===== config.mk =====
export PLATFORM = ihp-sg13g2
export DESIGN_NAME = vga_timing_gen
export DESIGN_NICKNAME = d
export VERILOG_FILES = /design/src/rtl/vga_timing_gen.sv
export SDC_FILE = /design/constraint.sdc
export NUM_CORES = 1
export LEC_CHECK = 0
export BUFFER_PORTS_ARGS = -buffer_cell sg13g2_buf_2
export CAP_MARGIN = 20
export CORE_UTILIZATION = 30
export DETAILED_ROUTE_END_ITERATION = 8
export REMOVE_ABC_BUFFERS = 1
export SLEW_MARGIN = 25
export SYNTH_ARGS = -nofsm -noshare
export SYNTH_HDL_FRONTEND = slang
export SYNTH_SLANG_ARGS = --single-unit
export TNS_END_PERCENT = 50

===== constraint.sdc =====
create_clock -name clk -period 2.29 [get_ports clk]
set_input_delay 0.458 -clock clk [delete_from_list [all_inputs] [get_ports clk]]
set_output_delay 0.458 -clock clk [all_outputs]
set_load 0.01 [all_outputs]

===== src/rtl/vga_timing_gen.sv =====
// Purpose: VGA raster timing (640x480@60 by default). Provides beam counters, delayed sync/blank and gated 24-bit RGB.
// Latency: counters move on the clk edge that ends a pixelTick. sync/blank/RGB lag them by SYNC_DELAY pixel ticks (SYNC_DELAY=0: one clk).
// Backpressure: none; the raster runs freely. Optional macro VGA_TEST_PATTERN_EN adds testMode colour bars.
module vga_timing_gen #(
  parameter int CLK_DIV    = 2,
  parameter int H_VIS      = 640,
  parameter int H_FP       = 16,
  parameter int H_SYNC     = 96,
  parameter int H_BP       = 48,
  parameter int V_VIS      = 480,
  parameter int V_FP       = 10,
  parameter int V_SYNC     = 2,
  parameter int V_BP       = 33,
  parameter int SYNC_DELAY = 2
) (
  input  logic        clk,
  input  logic        botonRST,
`ifdef VGA_TEST_PATTERN_EN
  input  logic        testMode,
`endif
  input  logic [23:0] rgbIn,
  output logic [9:0]  counterX,
  output logic [9:0]  counterY,
  output logic        pixelTick,
  output logic        frameStart,
  output logic        hsync,
  output logic        vsync,
  output logic        videoOn,
  output logic [23:0] RGB
);

  localparam int H_TOTAL = H_VIS + H_FP + H_SYNC + H_BP;
  localparam int V_TOTAL = V_VIS + V_FP + V_SYNC + V_BP;

  localparam logic [9:0] H_LAST   = 10'(H_TOTAL - 1);
  localparam logic [9:0] V_LAST   = 10'(V_TOTAL - 1);
  localparam logic [9:0] H_VIS_W  = 10'(H_VIS);
  localparam logic [9:0] V_VIS_W  = 10'(V_VIS);
  localparam logic [9:0] HS_FIRST = 10'(H_VIS + H_FP);
  localparam logic [9:0] HS_LAST  = 10'(H_VIS + H_FP + H_SYNC - 1);
  localparam logic [9:0] VS_FIRST = 10'(V_VIS + V_FP);
  localparam logic [9:0] VS_LAST  = 10'(V_VIS + V_FP + V_SYNC - 1);
  localparam logic [1:0] DIV_LAST = 2'(CLK_DIV - 1);

  // At least one stage always exists; with SYNC_DELAY=0 it reloads every clk.
  localparam int NST = (SYNC_DELAY > 0) ? SYNC_DELAY : 1;

  // Pipeline word layout: bit0 = visible, bit1 = vsync, bit2 = hsync, [5:3] = bar index.
`ifdef VGA_TEST_PATTERN_EN
  localparam int PW    = 6;
  localparam int BAR_W = H_VIS / 8;
`else
  localparam int PW    = 3;
`endif
  localparam logic [PW-1:0] PIPE_RST = PW'(3'b110);

  logic [1:0]    div_q, div_d;
  logic          tick_q, tick_d;
  logic [9:0]    x_q, x_d;
  logic [9:0]    y_q, y_d;
  logic [PW-1:0] raw;
  logic [PW-1:0] pipe_q [NST];
  logic [PW-1:0] pipe_d [NST];
  logic [PW-1:0] out_next;
  logic [23:0]   rgb_q, rgb_d;

`ifdef VGA_TEST_PATTERN_EN
  // Bar palette, left to right.
  function automatic logic [23:0] bar_colour(input logic [2:0] idx);
    logic [23:0] c;
    case (idx)
      3'd0:    c = 24'hFFFFFF;
      3'd1:    c = 24'hFFFF00;
      3'd2:    c = 24'h00FFFF;
      3'd3:    c = 24'h00FF00;
      3'd4:    c = 24'hFF00FF;
      3'd5:    c = 24'hFF0000;
      3'd6:    c = 24'h0000FF;
      default: c = 24'h000000;
    endcase
    return c;
  endfunction
`endif

  // Pixel divider: tick is registered one clk after the divider reaches its last count,
  // so the first tick after reset lands CLK_DIV clks after release.
  always_comb begin
    div_d  = (div_q == DIV_LAST) ? 2'd0 : div_q + 2'd1;
    tick_d = (div_q == DIV_LAST);
  end

  // Beam counters; any out-of-range value wraps to 0 on the next tick.
  always_comb begin
    x_d = x_q;
    y_d = y_q;
    if (tick_q) begin
      if (x_q >= H_LAST) begin
        x_d = 10'd0;
        y_d = (y_q >= V_LAST) ? 10'd0 : y_q + 10'd1;
      end else begin
        x_d = x_q + 10'd1;
        if (y_q > V_LAST) begin
          y_d = 10'd0;
        end
      end
    end
  end

  // Undelayed decode of the current beam position.
  always_comb begin
    raw    = '0;
    raw[0] = (x_q < H_VIS_W) && (y_q < V_VIS_W);
    raw[1] = !((y_q >= VS_FIRST) && (y_q <= VS_LAST));
    raw[2] = !((x_q >= HS_FIRST) && (x_q <= HS_LAST));
`ifdef VGA_TEST_PATTERN_EN
    raw[5:3] = 3'd0;
    for (int i = 1; i < 8; i++) begin
      if (x_q >= 10'(i * BAR_W)) begin
        raw[5:3] = 3'(i);
      end
    end
`endif
  end

  // Delay line: shifts on pixel ticks, or tracks the decode every clk when no delay is wanted.
  always_comb begin
    for (int i = 0; i < NST; i++) begin
      pipe_d[i] = pipe_q[i];
    end
    if ((SYNC_DELAY == 0) || tick_q) begin
      pipe_d[0] = raw;
    end
    if (tick_q) begin
      for (int i = 1; i < NST; i++) begin
        pipe_d[i] = pipe_q[i-1];
      end
    end
    out_next = pipe_d[NST-1];
  end

  // RGB follows the value videoOn takes at the same edge, so colour never leaks into blanking.
  always_comb begin
    rgb_d = 24'h000000;
`ifdef VGA_TEST_PATTERN_EN
    if (out_next[0]) begin
      rgb_d = testMode ? bar_colour(out_next[5:3]) : rgbIn;
    end
`else
    if (out_next[0]) begin
      rgb_d = rgbIn;
    end
`endif
  end

  // Divider and counter state.
  always_ff @(posedge clk or negedge botonRST) begin
    if (!botonRST) begin
      div_q  <= 2'd0;
      tick_q <= 1'b0;
      x_q    <= 10'd0;
      y_q    <= 10'd0;
    end else begin
      div_q  <= div_d;
      tick_q <= tick_d;
      x_q    <= x_d;
      y_q    <= y_d;
    end
  end

  // Delay line and output colour state; reset leaves syncs inactive and video blanked.
  always_ff @(posedge clk or negedge botonRST) begin
    if (!botonRST) begin
      for (int i = 0; i < NST; i++) begin
        pipe_q[i] <= PIPE_RST;
      end
      rgb_q <= 24'h000000;
    end else begin
      for (int i = 0; i < NST; i++) begin
        pipe_q[i] <= pipe_d[i];
      end
      rgb_q <= rgb_d;
    end
  end

  assign counterX   = x_q;
  assign counterY   = y_q;
  assign pixelTick  = tick_q;
  assign frameStart = tick_q && (x_q == H_LAST) && (y_q == V_LAST);
  assign videoOn    = pipe_q[NST-1][0];
  assign vsync      = pipe_q[NST-1][1];
  assign hsync      = pipe_q[NST-1][2];
  assign RGB        = rgb_q;

endmodule


==> results of run 1 <==
[state kept, by name, summed over array words and instances (netlist names), 2 cells and up]
| name | cells |
|---|---|
| RGB | 24 |
| counterX | 10 |
| counterY | 10 |
| pipe_q | 3 |
| div_q | 2 |
[metal layers]
layer   GRT usage [%]  up-vias
Metal3          6.820       20
Metal5              0        -
Metal2          13.47      835
Metal4              0        0
Metal1              -     1022
[area by class of cell]
type	instances	area [um2]
fill	893	8778
clock buffer	9	130.6
multi-input combinational	157	1546
sequential	53	2596
clock inverter	3	16.33
inverter	12	65.32
timing repair buffer	94	816.5
[power breakdown]
part | total, uW | switching, uW | internal (uW)
registers | 1240 | 3.08 | 1240
logic | 56.9 | 27.5 | 29.4
clock network | 342 | 192 | 149
total | 1640 | 223 | 1420
[through the flow]
stage	util [%]	cells	hold WS, ps	instance area, um2
final	37.07	328	244.9	5171
after global routing	37.07	328	266.8	5171
after CTS	37.07	328	246.2	5171
after detailed placement	36.02	316	232.0	5024
after global placement	36.02	316	235.0	5024
after floorplan	-	222	224.1	4208
[placed cells by master (no fill, tap or decap), drive strengths merged]
| master | netlist | final |
|---|---|---|
| xor2 | 2 | 2 |
| buf | 8 | 103 |
| a21oi | 8 | 8 |
| a22oi | 7 | 7 |
| inv | 12 | 15 |
| nand2 | 19 | 19 |
| and4 | 3 | 3 |
| nand3 | 8 | 8 |
| and3 | 4 | 4 |
| nand2b | 1 | 1 |
| nor3 | 5 | 5 |
| nor4 | 8 | 8 |
| mux2 | 3 | 3 |
| or2 | 2 | 2 |
| nor2b | 2 | 2 |
| xnor2 | 5 | 5 |
| o21ai | 21 | 21 |
| a21o | 4 | 4 |
| nand4 | 6 | 6 |
| dfrbpq | 53 | 53 |
| and2 | 30 | 30 |
| or3 | 3 | 3 |
| nor2 | 16 | 16 |
[worst max-delay path, cell delays in order, from the launching register on]
cell,delay [ps]
dfrbpq_1,240
nor4_2,190
and2_1,160
nand3_1,80
nor4_1,210
buf_2,140
[worst min-delay path by stage]
stage / cells past startpoint / to / from
after floorplan: 1 / pixelTick / div_q[1]
after global placement: 1 / div_q[1] / div_q[0]
after detailed placement: 1 / pixelTick / div_q[1]
after CTS: 1 / pixelTick / div_q[1]
after global routing: 1 / pixelTick / div_q[1]
final: 1 / div_q[1] / div_q[0]
[cells by family (layout without fill, tap and decap cells)]
kind of cell              Yosys count  after routing  share of synthesized area [%]
AOI/OAI and AO/OA                  40             40                          9.383
xor gates and xnor gates            7              7                          2.379
buffers and inverters              20            118                          3.016
DFF                                53             53                          60.79
muxes                               3              3                          1.275
and+or+nand+nor                   107            107                          23.15
==> impl_results.md, run 1 <==
- DRT iter0 DRCs: 85
- Nets: 353
- Vias per cell: around 5.7
- Crit path max fanout: 7
- Worst vdd ir: ~3.8 mV
- Row count: 31
- Flops & latches, synth: 53
- Worst skew pair latency: ~230 ps
- Final GP Congestion: 0.4683
- Max Clk Rate: around 580 MHz
- Number of CTS-inserted buffers: 9
- Post-synth top area cell: dfrbpq_1
- Max-fanout violation count: 0
- CTS tree: done
- Cell variety after synth: 27
- Setup Buffers After CTS: 0
- Metal2 wire length: between 5000 and 6000 um
- Startpoint types: flip-flop
- DIE WIDTH: approximately 150 um
- Final ANT Viol Nets: 0
- Final period util: about 75%
- Slew Limit Headroom: 80.36%
- Max-cap violations: 0
- TNS Setup: 0 ps
- Worst path arrival time: roughly 1300 ps
- Reg2reg path depth: 5
- Die area: between 20000 and 25000 um2
- Pwr per Cell Area: roughly 320 nW/um2
- Count of final hold-check violations: 0
- Critical path origin: counterY[6]
- DR WL/cell: 26.16 um
- Worst Tran Pin Value: roughly 490 ps
- Max Root-Sink Buffers: 2
- WL Metal4: roughly 70 um
- CTS H-tree depth: 3
- Max-slew violations: 0
- Hold crit path type: flip-flop to flip-flop
- Pin count of the biggest net entering global routing: 9
- Initial antenna violation count: 0
- Vias in the first global route: 1995
- Initial Util: a little over 30%
- Final HPWL DP: just under 7000 um
- Commonest cells post-synth: 53 x dfrbpq_1, 30 x and2_1, 21 x o21ai_1, 19 x nand2_1, 15 x nor2_1
- Crit. End Element: primary output
- Synth-to-layout area growth: 21.07%
- Clk Tree Root Cell: buf_4
- Crit path time final: approximately 1700 ps
- Post-cts resize count: 0
- DR top layer: Metal4
- CP endpoint: frameStart
- Die Ht: roughly 150 um
- Mapped Area: between 4000 and 5000 um2
- Core area: 13950 um2
- Status: completed
- Pre-CTS setup slack: around 830 ps
- DR vias: about 1900
- Metal3 routed WL: roughly 3300 um
- Final setup margin: ~570 ps
- Gate Count Post-Synth: 230
- RR Endpoint: counterX[8]
- Power Total: roughly 1600 uW
- IO Port Bufs: 74
- N_diodes: 0
- Clk slew on worst S/H paths: about 60 ps
- Reg2reg setup slack: roughly 860 ps
- Avg Cell Area, Syn: about 19 um2
- LEAKAGE: 0.5715 uW
- Clk sinks: 53
- RSZ-0062 raised after global routing: no
- Routed WL: between 8000 and 9000 um
- Startpoint of the worst register-to-register path: pixelTick
- Synth Flop Type: dfrbpq_1
- # setup viols final: 0
- GRT Overall Usage: under 10%
- Setup Skew: 7.761 ps
- Yosys warns: 1
- Area contributors post-synth: dfrbpq_1 61%, and2_1 6.4%, o21ai_1 4.5%
- Drc violations: 0
- First-pass GRT wire length: 13190 um
- IO Pins: 75
- Share of cells above drive strength 1: a little over a quarter
- Pre-antenna DRT Iters: 4
- CP required: ~1800 ps
- Grt total ovfl: 0
- Post-synth top area share: 60.79%
- Count leader, synth: dfrbpq_1
- Seq/Total Area, Yosys: between 60% and 70%
- Post-CTS Hold Buffers: 0
- Setup CP Type: flip-flop to primary output
- # Taps: 0
Power figures use the tool's default switching activity.
==> run 2: changes to the inputs <==
Clock period 2.29 ns to 1.6 ns, I/O delays scaled along.
==> run 2 against run 1 <==
Compared with the run above:
- global-route usage hardly changed
- largest power group unchanged
- via count is the same
- first-iteration DRC count rose by 24%
- wire length fell by 0.77%
- sequential share of layout area is 0.35 points lower
==> impl_results.md, run 2 (synthesis results as in run 1) <==
- RSZ-0062 raised after global routing: no
- IO Port Bufs: 74 (unchanged)
- Fill cell count: 904 (+1.2%)
- Worst path arrival time: 1200 ps (-60 ps)
- Final period util: between 90 and 100%
- Row count: 31 (unchanged)
- CTS H-tree depth: 3 (unchanged)
- Nets: 356 (+0.85%)
- Final ANT Viol Nets: 0 (unchanged)
- Slew Limit Headroom: 85.83% (+5.5 points)
- Synth-to-layout area growth: 22.09%
- Count of final hold-check violations: 0 (unchanged)
- Max Root-Sink Buffers: 2 (unchanged)
- Vias in the first global route: 1956 (-2.0%)
- Max-fanout violation count: 0 (unchanged)
- Commonest cells after routing, fill and taps aside: 77 x buf_2, 51 x dfrbpq_1, 29 x and2_1
- TNS Setup: 0 ps (unchanged)
- Crit path max fanout: 7 (unchanged)
- Final GP Congestion: 0.4694 (+0.23%)
- Metal3 routed WL: 3216 um (-3.7%)
- Clk Tree Root Cell: buf_4
- Routed WL: 8513 um (-0.77%)
- First-pass GRT wire length: 13180 um (about the same)
- Initial antenna violation count: 0 (unchanged)
- Pwr per Cell Area: 450.4 nW/um2 (+42%)
- Clk slew on worst S/H paths: 50 ps (about the same)
- LEAKAGE: 0.5676 uW (-0.69%)
- Most common cell after layout, fill and taps aside: buf_2
- Max-slew violations: 0 (unchanged)
- Die area: 23810 um2 (unchanged)
- # Taps: 0 (unchanged)
- Max Clk Rate: around 660 MHz
- DR vias: 1877 (unchanged)
- WL Metal4: 84 um (+18%)
- Initial Util: 30.62% (unchanged)
- Post-Place Cells: 319 (+0.95%)
- Core area: 13950 um2 (unchanged)
- Final HPWL DP: 6603 um (-2.8%)
- CP required: 1280 ps (-550 ps)
- Pre-antenna DRT Iters: 4 (unchanged)
- Setup CP Type: flip-flop to primary output
- Pin count of the biggest net entering global routing: 9 (unchanged)
- N_diodes: 0 (unchanged)
- IO Pins: 75 (unchanged)
- Setup Skew: 6.985 ps (-0.7758 ps)
- Crit path time final: 1516 ps
- CTS tree: done
- Worst vdd ir: 5.039 mV (+33%)
- DRT iter0 DRCs: 105 (+24%)
- Share of cells above drive strength 1: 28.40% (+1.9 points)
- Hold Slack: 231.2 ps (-13.63 ps)
- Status: completed
- Max-cap violations: 0 (unchanged)
- DIE WIDTH: 154.3 um (unchanged)
- Fin util: 37.38% (+0.31 points)
- Hold crit path type: input pin to flip-flop
- Largest register FFs: 24 (unchanged)
- GRT Overall Usage: 4.909% (+0.038 points)
- Metal2 wire length: 5212 um (+0.83%)
- Crit. End Element: primary output
- Clk sinks: 53 (unchanged)
- Drc violations: 0 (unchanged)
- Startpoint types: flip-flop
- Power Total: 2348 uW (+43%)
- Layout Cells excl Fill: 331 (+0.91%)
- Vias per cell: 5.671 (-0.91%)
- Worst skew pair latency: 230 ps (about the same)
- # setup viols final: 0 (unchanged)
- Grt total ovfl: 0 (unchanged)
- Worst Tran Pin Value: 355.4 ps (-137.1 ps)
- Die Ht: 154.3 um (unchanged)
- DR WL/cell: 25.72 um (-1.7%)
- Number of CTS-inserted buffers: 9 (unchanged)
-- run 2: cell types whose count changed in the layout (fill, tap and decap cells not counted) --
cell      change
and2_1        -1
dfrbpq_1      -2
nor4_1        -1
and2_2        +1
nor4_2        +1
buf_2         +3
dfrbpq_2      +2
-- run 2: report_power, final --
group	switching (uW)	internal, uW	total [uW]
sequential	4.12	1780	1780
combinational	39.0	42.8	81.9
clock	272	213	486
total	315	2030	2350
-- run 2: stage by stage --
stage / setup WS [ps] / instance area, um2
floorplan: 297.4 / 4208
global placement: 272.8 / 5051
detailed placement: 291.5 / 5051
CTS: 23.38 / 5198
global route: 4.868 / 5215
finish: 84.48 / 5215
-- run 2: cell type report --
class                   instances  area (um2)  area share (%)
flip-flops and latches         53        2600           49.86
multi-input cells             157        1559           29.89
inverters                      12       65.32           1.253
clock buffers                   9       130.6           2.505
repair buffers                 97       843.7           16.18
clock inverters                 3       16.33          0.3132
-- run 2: repair_timing --
action / in CTS / in global routing
endpoints found under the setup margin: 0 / 1
gates resized for setup: 0 / 4
hold buffers: 0 / 0
setup buffers: 0 / 0
-- run 2: worst max-delay path: stages, from the launching register on --
cell and delay, ps:
dfrbpq_2 230, nor4_2 190, and2_2 170, nand3_1 90, nor4_2 160, buf_2 130
-- run 2: per-layer routing --
metal / share of wire [%] / track usage [%]
Metal5: 0 / 0
Metal4: 0.99 / 0
Metal3: 38 / 6.893
Metal2: 61 / 13.54
-- run 2: path summary, 6_finish.rpt --
kind	start	to	cells after the start	slack [ps]
hold / removal	rgbIn[13]	RGB[13]	2	230
hold reg to reg	div_q[1]	pixelTick	1	250
setup / recovery	counterY[6]	frameStart	5	80
min in group asynchronous	botonRST	pipe_q[5]	1	320
max in group asynchronous	botonRST	RGB[0]	3	840
setup reg to reg	counterX[8]	counterY[4]	6	250
==> run 3: changes to the inputs <==
Settings changed: ABC_AREA from default to 1, CORE_UTILIZATION 30 to 50, PLACE_DENSITY from default to 0.79.
==> run 3 against run 2 <==
Compared with the run above:
- first-iteration DRC count up 15%
- non-clock buffer count down 7
- sequential share of layout area grew 1.7 points
- largest power group unchanged
- wire length decreased by 14%
==> impl_results.md, run 3 <==
- DR WL/cell: 22.09 um (-14%)
- Count of final hold-check violations: 0 (unchanged)
- Worst Tran Pin Value: 233.8 ps (-121.6 ps)
- Setup Skew: 6.344 ps (-0.6410 ps)
- Crit-path cells: nor3_2 > nand3_1 > nor4_1 > buf_2
- Grt total ovfl: 0 (unchanged)
- Clock share of power: 20.5% (-0.2 points)
- Power Total: 2346 uW (-0.11%)
- Fill cell count: 421 (-53%)
- # Taps: 0 (unchanged)
- Logic pwr share: 3.6% (about the same)
- Layout Cells excl Fill: 331 (unchanged)
- Yosys warns: 1 (unchanged)
- TNS Setup: 0 ps (unchanged)
- Final GP Congestion: 0.5708 (+22%)
- Placement Cell Area: 4888 um2 (-3.2%)
- Metal3 routed WL: 3458 um (+7.5%)
- IO Port Bufs: 74 (unchanged)
- Initial antenna violation count: 0 (unchanged)
- GRT Overall Usage: 6.625% (+1.7 points)
- Die Ht: 126.2 um (-18%)
- Clk slew on worst S/H paths: 50 ps (about the same)
- Net Switching: 312.1 uW (-1.1%)
- Number of buffers and inverters on the critical path: 1 (unchanged)
- Die area: 15920 um2 (-33%)
- Sequential power share: 75.9% (about the same)
- Crit. End Element: primary output
- Mapped Area: 4157 um2 (-2.7%)
- Startpoint of the worst register-to-register path: counterX[7]
- Avg Cell Area, Syn: 17.84 um2 (-3.9%)
- Pre-antenna DRT Iters: 4 (unchanged)
- CTS tree: done
- Max-fanout violation count: 0 (unchanged)
- Levels on crit path: 4 (-1)
- IO Pins: 75 (unchanged)
- Crit path max fanout: 6 (-1)
- Vias in the first global route: 1843 (-5.8%)
- Final instance area: 5035 um2 (-3.4%)
- Post-synth top area cell: dfrbpq_1
- Hold crit path type: input pin to flip-flop
- Worst path arrival time: 1050 ps (-150 ps)
- Core area: 7887 um2 (-43%)
- Slew Limit Headroom: 90.68% (+4.8 points)
- DRT iter0 DRCs: 121 (+15%)
- Post-cts resize count: 0 (unchanged)
- CTS H-tree depth: 3 (unchanged)
- Worst skew pair latency: 230 ps (about the same)
- Pin count of the biggest net entering global routing: 9 (unchanged)
- Crit path time final: 1372 ps (-143.2 ps)
- Gate Count Post-Synth: 233 (+1.3%)
- Routed WL: 7313 um (-14%)
- Max Clk Rate: 728.7 MHz (+10%)
- Worst vdd ir: 7.511 mV (+49%)
- Synth Flop Type: dfrbpq_1
- Post-CTS Hold Buffers: 0 (unchanged)
- Share of cells above drive strength 1: 30.51% (+2.1 points)
- Area contributors post-synth: dfrbpq_1 62%, nand2_1 6.5%, nor2b_1 6.1%
- # setup viols final: 0 (unchanged)
- N_diodes: 0 (unchanged)
- Pwr per Cell Area: 465.9 nW/um2 (+3.5%)
- Clk sinks: 53 (unchanged)
- Synth-to-layout area growth: 21.13%
- Post-synth top area share: 62.46% (+1.7 points)
- Number of CTS-inserted buffers: 9 (unchanged)
- Final ANT Viol Nets: 0 (unchanged)
- Cell internal pwr: 2033 uW (about the same)
- Metal2 wire length: 3753 um (-28%)
- CP required: 1280 ps (about the same)
- First-pass GRT wire length: 11530 um (-13%)
- Final period util: 85.77% (-8.9 points)
- Post-Place Cells: 319 (unchanged)
- DR vias: 1765 (-6.0%)
- Status: completed
- Multi-input gate area: 1390 um2 (-11%)
- DR top layer: Metal4
- RR Endpoint: counterY[8]
- Delay-heaviest family, CP: simple AND/OR/NAND/NOR gates
- Setup Buffers After CTS: 0 (unchanged)
- Reg2reg setup slack: 410 ps (+160 ps)
- DIE WIDTH: 126.2 um (-18%)
- Max-cap violations: 0 (unchanged)
- Critical-path top delay cell: dfrbpq_1
- Final HPWL DP: 5928 um (-10%)
- Fin util: 63.84% (+26 points)
- Largest stage delay on the critical path: 240 ps (about the same)
- Switching portion of total power: 13.31% (-0.13 points)
- Reg2reg path depth: 9 (+3)
- Vias per cell: 5.332 (-6.0%)
- CP endpoint: frameStart
- Row count: 23 (-26%)
- Initial Util: 52.70% (+22 points)
- Flops & latches, synth: 53 (unchanged)
- Largest register FFs: 24 (unchanged)
- Most common cell after layout, fill and taps aside: buf_2
- Commonest cells post-synth: 53 x dfrbpq_1, 37 x nand2_1, 28 x nor2b_1, 24 x nor2_1, 18 x nand3_1
- Nets: 356 (unchanged)
- Critical path origin: counterX[7]
- WL Metal4: 100 um (+19%)
- Seq/Total Area, Yosys: 62.46% (+1.7 points)
- Drc violations: 0 (unchanged)
- LEAKAGE: 0.2042 uW (-64%)
- Setup CP Type: flip-flop to primary output
- Register area: 2596 um2 (-0.14%)
- Startpoint types: flip-flop
- Commonest cells after routing, fill and taps aside: 74 x buf_2, 53 x dfrbpq_1, 37 x nand2_1
- Clk Tree Root Cell: buf_4
- Max-slew violations: 0 (unchanged)
- Count leader, synth: dfrbpq_1
- Max Root-Sink Buffers: 2 (unchanged)
- RSZ-0062 raised after global routing: no
- Cell variety after synth: 25 (-7.4%)
-- run 3: how the worst min path moves through the flow --
stage	from	endpoint	slack, ps	cells after the start
3_5_place_dp	div_q[1]	pixelTick	240	1
4_1_cts	rgbIn[21]	RGB[21]	230	2
2_1_floorplan	div_q[0]	div_q[1]	230	1
3_3_place_gp	div_q[0]	div_q[1]	230	1
6_report	rgbIn[20]	RGB[20]	240	2
5_1_grt	rgbIn[7]	RGB[7]	210	2
-- run 3: power by group through the flow --
stage	Clock, uW	Sequential [uW]	Combinational [uW]
after floorplan	0	1810	12.6
after global placement	0	1800	84.2
after detailed placement	0	1800	85.3
after CTS	498	1780	85.3
after global routing	545	1780	92.0
final	481	1780	83.4
-- run 3: worst reg2reg max path, stage delays in order, from the launching register on --
cell      delay [ps]
dfrbpq_1         240
nor3_2           110
nand3_1          160
nand2_2           70
nand2_2           70
nand2_2           80
buf_1            150
inv_2             80
nand2_1           40
nand2_1           50
-- run 3: area by class of cell --
class,instances,area share (%)
Timing Repair Buffer,90,15.64
Clock buffer,9,2.595
Multi-Input combinational cell,156,27.60
Clock inverter,3,0.3243
Sequential cell,53,51.57
Inverter,20,2.270
-- run 3: cell families (layout without fill, tap and decap cells) --
logic type | Yosys count | after routing | share of synthesized area [%]
buffers and inverters | 24 | 122 | 4.103
XOR/XNOR | 5 | 5 | 1.746
flip-flops | 53 | 53 | 62.46
AO/OA/AOI/OAI | 11 | 11 | 2.619
AND/OR/NAND/NOR | 140 | 140 | 29.07
-- run 3: per-stage QoR --
stage / setup slack, ps / hold WS, ps
final: 227.7 / 237.1
after global routing: 88.58 / 210.0
after CTS: 196.2 / 226.5
after detailed placement: 430.2 / 237.4
after global placement: 459.9 / 232.9
after floorplan: 559.3 / 226.7
-- run 3: layer usage --
layer / up-vias / global-route usage, %
Metal4: 0 / 0
Metal5: - / 0
Metal1: 981 / -
Metal2: 764 / 16.28
Metal3: 20 / 10.86
